<file path="src/rtl/port_sched_2x48.sv">
// Two-requester packet scheduler onto one credit-controlled 48-bit link.
// Packets are locked until their tail flit and ties alternate on last_grant.
module port_sched_2x48 #(
    parameter int unsigned CREDITS = 4
) (
    input  logic        clk,
    input  logic        reset,
    input  logic        a_valid,
    input  logic [47:0] a_data,
    input  logic        a_tail,
    input  logic        b_valid,
    input  logic [47:0] b_data,
    input  logic        b_tail,
    output logic        a_ack,
    output logic        b_ack,
    input  logic        credit_in,
    output logic        out_valid,
    output logic [47:0] out_data,
    output logic        out_tail,
    output logic        sel,
    output logic        busy,
    output logic        credit_err
);

    localparam int unsigned DW = 48;
    localparam int unsigned CW = 4;
    localparam logic [CW-1:0] CRED_MAX = CW'(CREDITS);

    typedef enum logic [1:0] {
        IDLE   = 2'd0,
        LOCK_A = 2'd1,
        LOCK_B = 2'd2
    } state_t;

    state_t        state;
    logic [CW-1:0] credits;
    logic          last_grant;
    logic          sel_q;
    logic          gnt_b;
    logic          xfer;
    logic          cred_ok;
    logic [DW-1:0] mux_data;
    logic          mux_tail;

    // 2:1 flit mux primitive, select 0 = A, 1 = B
    function automatic logic [DW-1:0] mux2_48(input logic s, input logic [DW-1:0] d0,
                                              input logic [DW-1:0] d1);
        return s ? d1 : d0;
    endfunction

    assign cred_ok = (credits != '0);

    // Grant and transfer decision for the current cycle
    always_comb begin
        gnt_b = sel_q;
        xfer  = 1'b0;
        case (state)
            IDLE: begin
                if (a_valid && b_valid) gnt_b = ~last_grant;
                else if (a_valid)       gnt_b = 1'b0;
                else if (b_valid)       gnt_b = 1'b1;
                xfer = (a_valid || b_valid) && cred_ok;
            end
            LOCK_A: begin
                gnt_b = 1'b0;
                xfer  = a_valid && cred_ok;
            end
            LOCK_B: begin
                gnt_b = 1'b1;
                xfer  = b_valid && cred_ok;
            end
            default: begin
                gnt_b = sel_q;
                xfer  = 1'b0;
            end
        endcase
    end

    // An idle cycle without a grant keeps the previous select
    assign sel      = (state == IDLE && !xfer) ? sel_q : gnt_b;
    assign mux_data = mux2_48(sel, a_data, b_data);
    assign mux_tail = sel ? b_tail : a_tail;

    assign a_ack = xfer && !gnt_b && !reset;
    assign b_ack = xfer &&  gnt_b && !reset;
    assign busy  = (state == LOCK_A) || (state == LOCK_B);

    always_ff @(posedge clk) begin
        if (reset) begin
            state      <= IDLE;
            credits    <= CRED_MAX;
            last_grant <= 1'b1;
            sel_q      <= 1'b0;
            out_valid  <= 1'b0;
            out_data   <= '0;
            out_tail   <= 1'b0;
            credit_err <= 1'b0;
        end else begin
            sel_q     <= sel;
            out_valid <= xfer;
            if (xfer) begin
                out_data <= mux_data;
                out_tail <= mux_tail;
            end

            case (state)
                IDLE: begin
                    if (xfer && !mux_tail) state <= gnt_b ? LOCK_B : LOCK_A;
                end
                LOCK_A, LOCK_B: begin
                    if (xfer && mux_tail) state <= IDLE;
                end
                default: state <= IDLE;
            endcase

            if (xfer && mux_tail) last_grant <= gnt_b;

            // Simultaneous consume and return cancel out
            case ({xfer, credit_in})
                2'b10: credits <= credits - 4'd1;
                2'b01: begin
                    if (credits >= CRED_MAX) credit_err <= 1'b1;
                    else                     credits    <= credits + 4'd1;
                end
                default: credits <= credits;
            endcase
        end
    end

endmodule
</file>
<file path="config.mk">
export PLATFORM = ihp-sg13g2
export DESIGN_NAME = port_sched_2x48
export DESIGN_NICKNAME = d
export VERILOG_FILES = /design/src/rtl/port_sched_2x48.sv
export SDC_FILE = /design/constraint.sdc
export NUM_CORES = 1
export LEC_CHECK = 0
export BUFFER_PORTS_ARGS = -buffer_cell sg13g2_buf_1
export CAP_MARGIN = 20
export CORE_ASPECT_RATIO = 2
export CORE_UTILIZATION = 30
export DETAILED_ROUTE_END_ITERATION = 10
export GPL_TIMING_DRIVEN = 0
export SETUP_SLACK_MARGIN = 0.02
export SKIP_LAST_GASP = 1
export SLEW_MARGIN = 20
export SYNTH_ARGS = -nofsm -noshare
export SYNTH_HDL_FRONTEND = slang
export SYNTH_SLANG_ARGS = --single-unit
</file>
<file path="constraint.sdc">
create_clock -name clk -period 1.8 [get_ports clk]
set_input_delay 0.27 -clock clk [delete_from_list [all_inputs] [get_ports clk]]
set_output_delay 0.27 -clock clk [all_outputs]
set_load 0.01 [all_outputs]
</file>
==> results of run 1 <==
## power by group through the flow
stage	Combinational (mW)	Clock [mW]	Sequential, mW
after detailed placement	1.15	0	2.17
final	1.15	1.86	2.16
after CTS	1.16	1.89	2.16
after global routing	1.26	1.96	2.17
after global placement	1.05	0	2.16
after floorplan	0.664	0	2.20
## metal layers
layer / part of all wire / global-route usage
Metal4: 0.051 / 0.000285
Metal2: 0.53 / 0.223
Metal3: 0.42 / 0.116
Metal5: 0 / 0
## flip-flops by register name (all words and copies together) (netlist names)
register    cells
credit_err      1
credits         4
last_grant      1
out_data       48
out_tail        1
out_valid       1
sel_q           1
state           2
## worst paths after layout
kind                    from           end  slack (ps)  cells past startpoint
setup reg to reg  credits[2]  out_data[19]         180                     10
setup / recovery  credits[0]           sel         100                      8
hold reg to reg   credit_err    credit_err         290                      2
hold / removal         reset    credits[0]         140                      2
## repair_timing
| item | CTS | global route |
|---|---|---|
| endpoints found under the hold margin | 0 | 0 |
| pin swaps | 1 | 1 |
| setup buffers | 1 | 1 |
| endpoints found under the setup margin | 19 | 23 |
| resized for setup | 2 | 3 |
| gates cloned | 0 | 0 |
## worst reg2reg max path: stages (launching register included)
cell	delay [ps]
sg13g2_dfrbpq_1	230
sg13g2_nor4_2	180
sg13g2_buf_1	110
sg13g2_a21o_1	80
sg13g2_buf_4	100
sg13g2_buf_16	70
sg13g2_buf_2	170
sg13g2_buf_8	120
sg13g2_buf_1	220
sg13g2_nor3_2	70
sg13g2_nor3_1	110
## logic make-up after synthesis
| kind of cell | count (synthesis) |
|---|---|
| AO/OA/AOI/OAI | 67 |
| XOR/XNOR | 2 |
| buffers and inverters | 41 |
| flip-flops | 59 |
| multiplexers | 2 |
| other | 1 |
| AND/OR/NAND/NOR | 189 |
## final cells by class
class,instances,area (um^2)
fillers,1286,11000
repair buffers,190,1390
tie cells,59,428
clock buffers,17,749
multi-input cells,260,2480
flip-flops and latches,59,2890
plain buffers,34,621
clock inverters,5,27.2
inverters,7,67.1
## metrics by stage
stage	power, mW	setup WS (ps)	cell area, um^2
after CTS	5.21	24.5	8630
after detailed placement	3.32	-29.2	7850
after floorplan	2.86	618	6480
after global routing	5.40	31.8	8650
after global placement	3.21	291	7620
final	5.17	97.7	8650
## cell usage in the layout (no fill, tap or decap), types with 5 or more instances in the layout
cell             count
sg13g2_a21oi_1       8
sg13g2_nor3_2        8
sg13g2_dfrbpq_1     57
sg13g2_buf_1       199
sg13g2_o21ai_1      52
sg13g2_nand2b_1      5
sg13g2_nor2_1       10
sg13g2_nand2_1       7
sg13g2_buf_8        21
sg13g2_buf_16       17
sg13g2_inv_1        11
sg13g2_nor3_1      140
sg13g2_nand3_1       6
sg13g2_tiehi        59
==> impl_summary.log, run 1 <==
INFO  metric initial_utilization = 0.309
INFO  metric wire_length_of_the_first_global_routing_pass = 27700 um
INFO  metric area_share_of_and_or_nand_nor_cells_after_synthesis = 0.293
INFO  metric whs = 143 ps
INFO  metric worstPathCellList = or4_1 > nand4_1 > and3_1 > buf_8 > inv_16 > buf_8 > buf_4 > buf_1
INFO  metric critical_path.most_common_cell = sg13g2_buf_8
INFO  metric power.share.sequential = 0.417
INFO  metric max_fanout_violation_count = 1
INFO  metric netlist.area_leader.share = 0.477
INFO  metric final_util = 0.441
INFO  metric synth_area_per_cell = 16.8 um^2
INFO  metric drt_first_iter_violations = 357
INFO  metric pin_count_of_the_biggest_net_entering_global_routing = 17
INFO  metric switching_part_of_the_total_power = 0.243
INFO  metric flow.area_growth_from_synthesis = 42.7%
INFO  metric drcViolationCount = 0
INFO  metric via_per_inst = 5.85
INFO  metric most_used_standard_cell_by_instance_count_after_synthesis = sg13g2_nor3_1
INFO  metric number_of_placed_cells_counting_well_taps = 607
INFO  metric metal4RoutedLength = 957 um
INFO  metric synth_commonest_cells = sg13g2_nor3_1, sg13g2_dfrbpq_1, sg13g2_o21ai_1
INFO  metric cp_slowest_cell = sg13g2_or4_1
INFO  metric drt_metal2_wl = 10000 um
INFO  metric critical_path.max_stage_delay = 250 ps
INFO  metric post_synth_num_cell_types = 31
INFO  metric synth_largest_area_cell = sg13g2_dfrbpq_1
INFO  metric critical_path.top_delay_family = simple AND/OR/NAND/NOR gates
INFO  metric wl_metal3 = 7960 um
INFO  metric hpwlAfterDp = 15800 um
INFO  metric synth.yosys.seq_area_share = 0.477
INFO  metric floorplan.die.height = 236 um
INFO  metric cts.sinks = 59
INFO  metric timing.critical_path.to_type = primary output
INFO  metric core_area = 19600 um^2
INFO  metric ant_nets = 0
INFO  metric cts_h_tree_depth = 4
INFO  metric grt_usage = 0.0824
INFO  metric timing.max_cap.violations = 0
INFO  metric tap-cell-count = 0
INFO  metric clkTransAtPathRegs = 30 ps
INFO  metric detail_route.first_pass.iterations = 5
INFO  metric detail_route.wl_per_cell = 30.0 um
INFO  metric timing.hold.worst.class = in2reg
INFO  metric initial_antenna_violation_count = 0
INFO  metric synth-main-ff-cell = sg13g2_dfrbpq_1
INFO  metric max_freq = 0.587 GHz
INFO  metric post_synth_inst_count = 361
INFO  metric numPortBuffers = 156
INFO  metric dieArea = 32000 um^2
INFO  metric final.setup_skew = 12.4 ps
INFO  metric drv_slew = 0
INFO  metric synth-warning-count = 1
INFO  metric antennaDiodeCount = 0
INFO  metric cts_tree = done
INFO  metric final-hold-violation-count = 0
INFO  metric std_cell_rows = 52
INFO  metric worst_ir_drop_vdd = 0.00807 V
INFO  metric grt_setup_unrepaired = no
INFO  metric internal_power = 3.91 mW
INFO  metric post_cts_hold_buffer_count = 0
INFO  metric instances_no_fill = 631
INFO  metric final_layout_size_suffix_gt1_frac = 0.0903
INFO  metric synth-compound-area-share = 0.104
INFO  metric muxShareOfSynthArea = 0.00629
INFO  metric tightestPinTransition = 253 ps
INFO  metric dominant_combinational_cell_family_by_area_after_synthesis = simple AND/OR/NAND/NOR gates
INFO  metric critPathLaunchType = flip-flop
INFO  metric die_width = 136 um
INFO  metric cts_max_path_buffers = 2
INFO  metric first_global_vias = 3686
INFO  metric yosys-top-cells-area = sg13g2_dfrbpq_1, sg13g2_nor3_1, sg13g2_buf_8
INFO  metric num-nets-final = 731
INFO  metric synth-xor-area-share = 0.00479
INFO  metric critPathMaxFanout = 8
INFO  metric critical_path_arrival = 1430 ps
INFO  metric violations_in_the_final_reports = max-fanout violations
INFO  metric postSynthRegisterBits = 59
INFO  metric grt-ovfl-total = 0
INFO  metric power.density = 597 nW/um^2
INFO  metric slew_limit_headroom = 0.899
INFO  metric cp_num_buf_inv = 5
INFO  metric final.setup.tns = 0 ps
INFO  metric clock_power_share = 0.360
INFO  metric worstSkewPairLatency = 300 ps
INFO  metric floorplan.io_pins = 158
INFO  metric synthesized_cell_area = 6060 um^2
INFO  metric cts_root_buf = sg13g2_buf_8
INFO  metric dr_total_vias = 3693
INFO  metric leakage = 723 nW
INFO  metric crit_required = 1530 ps
INFO  metric finalSetupViolCount = 0
INFO  metric critPathKind = reg2out
INFO  metric finalWorstPathRequiredPeriod = 1700 ps
INFO  metric switchingPower = 1.25 mW
INFO  metric min_period_over_period = 0.946
INFO  metric cts_made_buffers = 17
INFO  metric place_congestion = 0.567
INFO  metric drt_wl_total = 18900 um
INFO  metric status = complete, but fails checks
INFO  metric p_comb_frac = 0.223
(Power assumes the default switching activity.)
==> run 2, diff against run 1 <==
--- a/config.mk
+++ b/config.mk
@@ -8,12 +8,12 @@
 export BUFFER_PORTS_ARGS = -buffer_cell sg13g2_buf_1
 export CAP_MARGIN = 20
 export CORE_ASPECT_RATIO = 2
-export CORE_UTILIZATION = 30
+export CORE_UTILIZATION = 54
 export DETAILED_ROUTE_END_ITERATION = 10
 export GPL_TIMING_DRIVEN = 0
+export PLACE_DENSITY = 0.88
 export SETUP_SLACK_MARGIN = 0.02
-export SKIP_LAST_GASP = 1
-export SLEW_MARGIN = 20
+export SLEW_MARGIN = 30
 export SYNTH_ARGS = -nofsm -noshare
 export SYNTH_HDL_FRONTEND = slang
 export SYNTH_SLANG_ARGS = --single-unit
==> impl_summary.log, run 2 (synthesis results as in run 1) <==
INFO  metric numPortBuffers = 156
INFO  metric worst_r2r_startpoint = credits[2]
INFO  metric grt-ovfl-total = 0
INFO  metric core_area = 11000 um^2
INFO  metric initial_utilization = 0.553
INFO  metric timing.hold.worst.class = in2reg
INFO  metric internal_power = 3.92 mW
INFO  metric p_comb_frac = 0.223
INFO  metric power.density = 589 nW/um^2
INFO  metric final.setup_skew = 6.96 ps
INFO  metric worst_slack = 78.2 ps
INFO  metric cts_h_tree_depth = 4
INFO  metric holdPathEnd = credits[0]
INFO  metric detail_route.first_pass.iterations = 5
INFO  metric wire_length_of_the_first_global_routing_pass = 25800 um
INFO  metric power.share.sequential = 0.421
INFO  metric pin_count_of_the_biggest_net_entering_global_routing = 17
INFO  metric cp_slowest_cell = sg13g2_dfrbpq_1
INFO  metric worst_ir_drop_vdd = 0.00915 V
INFO  metric min_period_over_period = 0.957
INFO  metric num-nets-final = 734
INFO  metric dr_total_vias = 3811
INFO  metric timing.max_cap.violations = 0
INFO  metric register_with_the_highest_flop_count = out_data
INFO  metric first_global_vias = 3543
INFO  metric die_width = 110 um
INFO  metric clock_power_share = 0.356
INFO  metric via_per_inst = 6.01
INFO  metric violations_in_the_final_reports = max-fanout violations
INFO  metric switchingPower = 1.21 mW
INFO  metric finalSetupViolCount = 0
INFO  metric groute.layer.metal3.usage = 0.143
INFO  metric cts_tree = done
INFO  metric antennaDiodeCount = 0
INFO  metric p_total = 5.13 mW
INFO  metric timing.critical_path.to_type = primary output
INFO  metric ant_nets = 0
INFO  metric crit_required = 1530 ps
INFO  metric grt_usage = 0.120
INFO  metric slew_limit_headroom = 0.901
INFO  metric worstSkewPairLatency = 290 ps
INFO  metric switching_part_of_the_total_power = 0.235
INFO  metric worstPathCellList = nor4_2 > buf_2 > nand2_1 > and3_1 > buf_8 > inv_16 > buf_8 > buf_4 > buf_1
INFO  metric cp_num_buf_inv = 6
INFO  metric critPathMaxFanout = 8
INFO  metric min_path_cells = 2
INFO  metric cts_made_buffers = 17
INFO  metric floorplan.io_pins = 158
INFO  metric number_of_placed_cells_counting_well_taps = 607
INFO  metric critical_path.most_common_cell = sg13g2_buf_8
INFO  metric final_area = 8690 um^2
INFO  metric leakage = 216 nW
INFO  metric max_freq = 0.581 GHz
INFO  metric cts_max_path_buffers = 2
INFO  metric dpl_cell_area = 7850 um^2
INFO  metric hpwlAfterDp = 14100 um
INFO  metric drv_slew = 0
INFO  metric critPathLaunchType = flip-flop
INFO  metric finalWorstPathRequiredPeriod = 1720 ps
INFO  metric flow.area_growth_from_synthesis = 43.4%
INFO  metric tightestPinTransition = 248 ps
INFO  metric most_frequent_cells_in_the_layout = sg13g2_buf_1, sg13g2_nor3_1, sg13g2_tiehi
INFO  metric initial_antenna_violation_count = 0
INFO  metric metal2_usage = 0.360
INFO  metric grt.busiest_layer = Metal2
INFO  metric drt_wl_total = 17500 um
INFO  metric drcViolationCount = 0
INFO  metric cts.sinks = 59
INFO  metric clkTransAtPathRegs = 30 ps
INFO  metric critPathKind = reg2out
INFO  metric use_metal4 = 0.00915
INFO  metric std_cell_rows = 39
INFO  metric floorplan.die.height = 185 um
INFO  metric number_of_flip_flops_in_the_largest_register = 48
INFO  metric tap-cell-count = 0
INFO  metric status = complete, but fails checks
INFO  metric reg_top3 = out_data x48, credits x4, state x2
INFO  metric max_fanout_violation_count = 1
INFO  metric critical_path.top_delay_family = buffers and inverters
INFO  metric worst_hold_startpoint = reset
INFO  metric dieArea = 20300 um^2
INFO  metric final-hold-violation-count = 0
INFO  metric critical_path_arrival = 1450 ps
INFO  metric instances_no_fill = 634
INFO  metric critical_path.reg2reg.endpoint = out_data[20]
INFO  metric critical_path.max_stage_delay = 220 ps
INFO  metric rrSetupSlack = 150 ps
INFO  metric drt_first_iter_violations = 421
INFO  metric final_layout_size_suffix_gt1_frac = 0.0962
INFO  metric preCtsSetupSlack = 9.67 ps
INFO  metric cts_root_buf = sg13g2_buf_8
INFO  metric place_congestion = 0.593
INFO  metric detail_route.wl_per_cell = 27.7 um
INFO  metric whs = 149 ps
INFO  metric rr_worst_depth = 9
INFO  metric layout_commonest_cell = sg13g2_buf_1
==> run 2: cell types whose count changed in the layout (fill, tap and decap cells not counted), sizes merged <==
cell,previous run,this run
buf,241,244
==> run 2: worst max path at each step <==
stage	startpoint	endpoint	slack, ps	depth (start not counted)
after floorplan	a_valid	b_ack	620	6
after global placement	b_valid	b_ack	270	8
after detailed placement	credits[0]	out_data[44]	10	9
after CTS	state[1]	b_ack	30	8
after global routing	credits[2]	sel	-6	9
final	credits[2]	sel	80	9
==> run 2: final cells by class <==
type | instances | area, um^2
Multi-Input combinational cell | 260 | 2490
Clock inverter | 5 | 27.2
Timing Repair Buffer | 193 | 1420
Tie cell | 59 | 428
Fill cell | 445 | 2270
Buffer | 34 | 621
Sequential cell | 59 | 2890
Clock buffer | 17 | 749
Inverter | 7 | 67.1
==> run 2: routing by layer <==
layer	up-vias	routed length, um
Metal5	-	30
Metal4	6	2070
Metal3	273	6120
Metal2	1691	9310
Metal1	1841	-
==> run 2: through the flow <==
| step | utilization | TNS [ps] |
|---|---|---|
| after global placement | 0.694 | 0 |
| after floorplan | - | 0 |
| after detailed placement | 0.715 | 0 |
| final | 0.793 | 0 |
| after global routing | 0.793 | -6.22 |
| after CTS | 0.789 | 0 |
==> run 2: power by group through the flow <==
stage                     Clock [mW]  Combinational [mW]  Sequential [mW]
after floorplan                    0               0.664             2.20
after global placement             0                1.01             2.16
after detailed placement           0                1.12             2.17
after CTS                       1.84                1.14             2.16
after global routing            1.89                1.25             2.17
final                           1.82                1.15             2.16
==> run 2: worst register-to-register path: cells and delay by family (launching register included) <==
family                 cells  stage delay [ps]
AOI/OAI and AO/OA          1              130
buffers and inverters      5              700
DFF                        1              220
and+or+nand+nor            3              440
==> run 2: repair_timing <==
item                       4_1_cts  5_1_grt
setup buffers                    3        2
setup endpoints to repair       13       20
gates resized for setup          3        7
hold buffers                     0        0
pin swaps                        1        1
==> run 3, diff against run 2 <==
--- a/config.mk
+++ b/config.mk
@@ -5,10 +5,11 @@
 export SDC_FILE = /design/constraint.sdc
 export NUM_CORES = 1
 export LEC_CHECK = 0
+export ABC_AREA = 1
 export BUFFER_PORTS_ARGS = -buffer_cell sg13g2_buf_1
 export CAP_MARGIN = 20
 export CORE_ASPECT_RATIO = 2
-export CORE_UTILIZATION = 54
+export CORE_UTILIZATION = 52
 export DETAILED_ROUTE_END_ITERATION = 10
 export GPL_TIMING_DRIVEN = 0
 export PLACE_DENSITY = 0.88
==> impl_summary.log, run 3 <==
INFO  metric status = complete, but fails checks
INFO  metric violations_in_the_final_reports = max-fanout violations
INFO  metric num-nets-final = 736
INFO  metric switching_part_of_the_total_power = 0.304
INFO  metric cts_root_buf = sg13g2_buf_8
INFO  metric dr_total_vias = 3541
INFO  metric grt_setup_unrepaired = yes
INFO  metric worst_slack = 140 ps
INFO  metric worstPathCellList = inv_1 > nand2_1 > nand2_2 > nand2_2 > nand3_1 > buf_2 > buf_4 > buf_2 > buf_4 > nor3_2 > buf_2
INFO  metric drt_wl_total = 16300 um
INFO  metric critPathMaxFanout = 8
INFO  metric max_freq = 0.603 GHz
INFO  metric register_with_the_highest_flop_count = out_data
INFO  metric synth_commonest_cells = sg13g2_a21oi_1, sg13g2_nand2_1, sg13g2_dfrbpq_1
INFO  metric switchingPower = 1.95 mW
INFO  metric use_metal4 = 0.0147
INFO  metric critPathKind = reg2out
INFO  metric initial_utilization = 0.531
INFO  metric critical_path.reg2reg.endpoint = out_data[19]
INFO  metric cts_made_buffers = 17
INFO  metric holdPathEnd = out_data[1]
INFO  metric dpl_cell_area = 7250 um^2
INFO  metric flow.area_growth_from_synthesis = 47.8%
INFO  metric clkTransAtPathRegs = 30 ps
INFO  metric detail_route.wl_per_cell = 25.6 um
INFO  metric max_fanout_violation_count = 1
INFO  metric via_per_inst = 5.57
INFO  metric internal_power = 4.46 mW
INFO  metric final-hold-violation-count = 0
INFO  metric drt_first_iter_violations = 234
INFO  metric critPathLaunchType = flip-flop
INFO  metric drv_slew = 0
INFO  metric clock_power_share = 0.284
INFO  metric cts_h_tree_depth = 4
INFO  metric synth-main-ff-cell = sg13g2_dfrbpq_1
INFO  metric final_area = 8120 um^2
INFO  metric numPortBuffers = 157
INFO  metric synth-warning-count = 1
INFO  metric metal2_usage = 0.334
INFO  metric layout_commonest_cell = sg13g2_buf_1
INFO  metric final.setup.tns = 0 ps
INFO  metric wire_length_of_the_first_global_routing_pass = 24700 um
INFO  metric preCtsSetupSlack = -100 ps
INFO  metric most_frequent_cells_in_the_layout = sg13g2_buf_1, sg13g2_a21oi_1, sg13g2_nand2_1
INFO  metric post_synth_num_cell_types = 18
INFO  metric power.share.sequential = 0.405
INFO  metric critical_path.max_stage_delay = 210 ps
INFO  metric most_used_standard_cell_by_instance_count_after_synthesis = sg13g2_a21oi_1
INFO  metric crit_required = 1530 ps
INFO  metric synth.yosys.seq_area_share = 0.526
INFO  metric std_cell_rows = 38
INFO  metric timing.hold.worst.class = in2reg
INFO  metric yosys-top-cells-area = sg13g2_dfrbpq_1, sg13g2_a21oi_1, sg13g2_nand2_1
INFO  metric worst_r2r_startpoint = state[0]
INFO  metric final_layout_size_suffix_gt1_frac = 0.0755
INFO  metric min_period_over_period = 0.922
INFO  metric groute.layer.metal3.usage = 0.144
INFO  metric drcViolationCount = 0
INFO  metric tightestPinTransition = 243 ps
INFO  metric rrSetupSlack = 190 ps
INFO  metric p_comb_frac = 0.310
INFO  metric worstSkewPairLatency = 290 ps
INFO  metric detail_route.first_pass.iterations = 4
INFO  metric post_synth_inst_count = 368
INFO  metric cp_slowest_cell = sg13g2_dfrbpq_2
INFO  metric slew_limit_headroom = 0.903
INFO  metric hpwlAfterDp = 13100 um
INFO  metric reg_top3 = out_data x48, credits x4, state x2
INFO  metric place_congestion = 0.532
INFO  metric final.setup_skew = 8.25 ps
INFO  metric netlist.area_leader.share = 0.526
INFO  metric synth_area_per_cell = 14.9 um^2
INFO  metric first_global_vias = 3547
INFO  metric cts_max_path_buffers = 2
INFO  metric postSynthRegisterBits = 59
INFO  metric grt-ovfl-total = 0
INFO  metric grt_usage = 0.119
INFO  metric die_width = 108 um
INFO  metric finalSetupViolCount = 0
INFO  metric rr_worst_depth = 14
INFO  metric antennaDiodeCount = 0
INFO  metric synthesized_cell_area = 5490 um^2
INFO  metric cts_tree = done
INFO  metric leakage = 196 nW
INFO  metric pin_count_of_the_biggest_net_entering_global_routing = 17
INFO  metric ant_nets = 0
INFO  metric tap-cell-count = 0
INFO  metric timing.max_cap.violations = 0
INFO  metric min_path_cells = 3
INFO  metric critical_path_arrival = 1390 ps
INFO  metric floorplan.io_pins = 158
INFO  metric cts.sinks = 59
INFO  metric power.density = 791 nW/um^2
INFO  metric core_area = 10300 um^2
INFO  metric finalWorstPathRequiredPeriod = 1660 ps
INFO  metric synth_largest_area_cell = sg13g2_dfrbpq_1
INFO  metric worst_hold_startpoint = b_data[1]
INFO  metric worst_ir_drop_vdd = 0.0133 V
INFO  metric initial_antenna_violation_count = 0
INFO  metric dieArea = 19400 um^2
INFO  metric floorplan.die.height = 180 um
INFO  metric grt.busiest_layer = Metal2
INFO  metric critical_path.most_common_cell = sg13g2_buf_2
INFO  metric timing.critical_path.to_type = primary output
INFO  metric number_of_flip_flops_in_the_largest_register = 48
[run 3: area by class of cell]
cell class,instances,area [um^2]
Clock buffer,17,749
Multi-Input combinational cell,267,2330
Inverter,14,83.5
Buffer,27,210
Sequential cell,59,2890
Clock inverter,5,27.2
Fill cell,448,2220
Timing Repair Buffer,188,1390
Tie cell,59,428
[run 3: stage by stage]
stage	power [mW]	cells	hold slack [ps]	util
floorplan	3.69	426	300	-
global placement	4.30	583	284	0.682
detailed placement	4.51	610	291	0.701
CTS	6.39	634	132	0.779
global route	6.76	636	119	0.785
finish	6.42	636	148	0.785
[run 3: logic make-up (layout without fill, tap and decap cells)]
group	count (synthesis)	in the layout	share of synthesized area
AOI/OAI and AO/OA	163	163	0.269
and+or+nand+nor	101	101	0.143
DFF	59	59	0.526
buffers and inverters	41	251	0.0525
xor gates and xnor gates	3	3	0.00793
other	1	59	0.00132
[run 3: repair_timing]
action	4_1_cts	5_1_grt
pin swaps	0	1
gates resized for setup	6	14
endpoints found under the setup margin	18	21
setup buffers	2	2
hold buffers	0	0
[run 3: how the worst max path moves through the flow]
stage,start,end,slack [ps],depth (start not counted)
after global placement,b_valid,out_data[13],270,12
after floorplan,state[1],a_ack,600,8
after CTS,state[1],b_ack,30,11
after global routing,state[0],b_ack,7,11
final,state[0],a_ack,140,11
after detailed placement,b_valid,out_data[20],-100,13
[run 3: worst max-delay path: cells and delay by family, from the launching register on]
family	cells	cell delay [ps]
AND/OR/NAND/NOR	5	340
buffers and inverters	6	540
flip-flops	1	210
[run 3: metal layers]
| layer | wire, um | vias up |
|---|---|---|
| Metal5 | 0 | - |
| Metal4 | 1520 | 0 |
| Metal3 | 5480 | 199 |
| Metal2 | 9260 | 1555 |
| Metal1 | - | 1787 |
[run 3: power by group through the flow]
stage | Combinational [mW] | Sequential [mW] | Clock [mW]
final | 1.99 | 2.60 | 1.83
after global routing | 2.22 | 2.63 | 1.90
after CTS | 1.96 | 2.59 | 1.84
after detailed placement | 1.90 | 2.60 | 0
after global placement | 1.71 | 2.59 | 0
after floorplan | 1.03 | 2.66 | 0
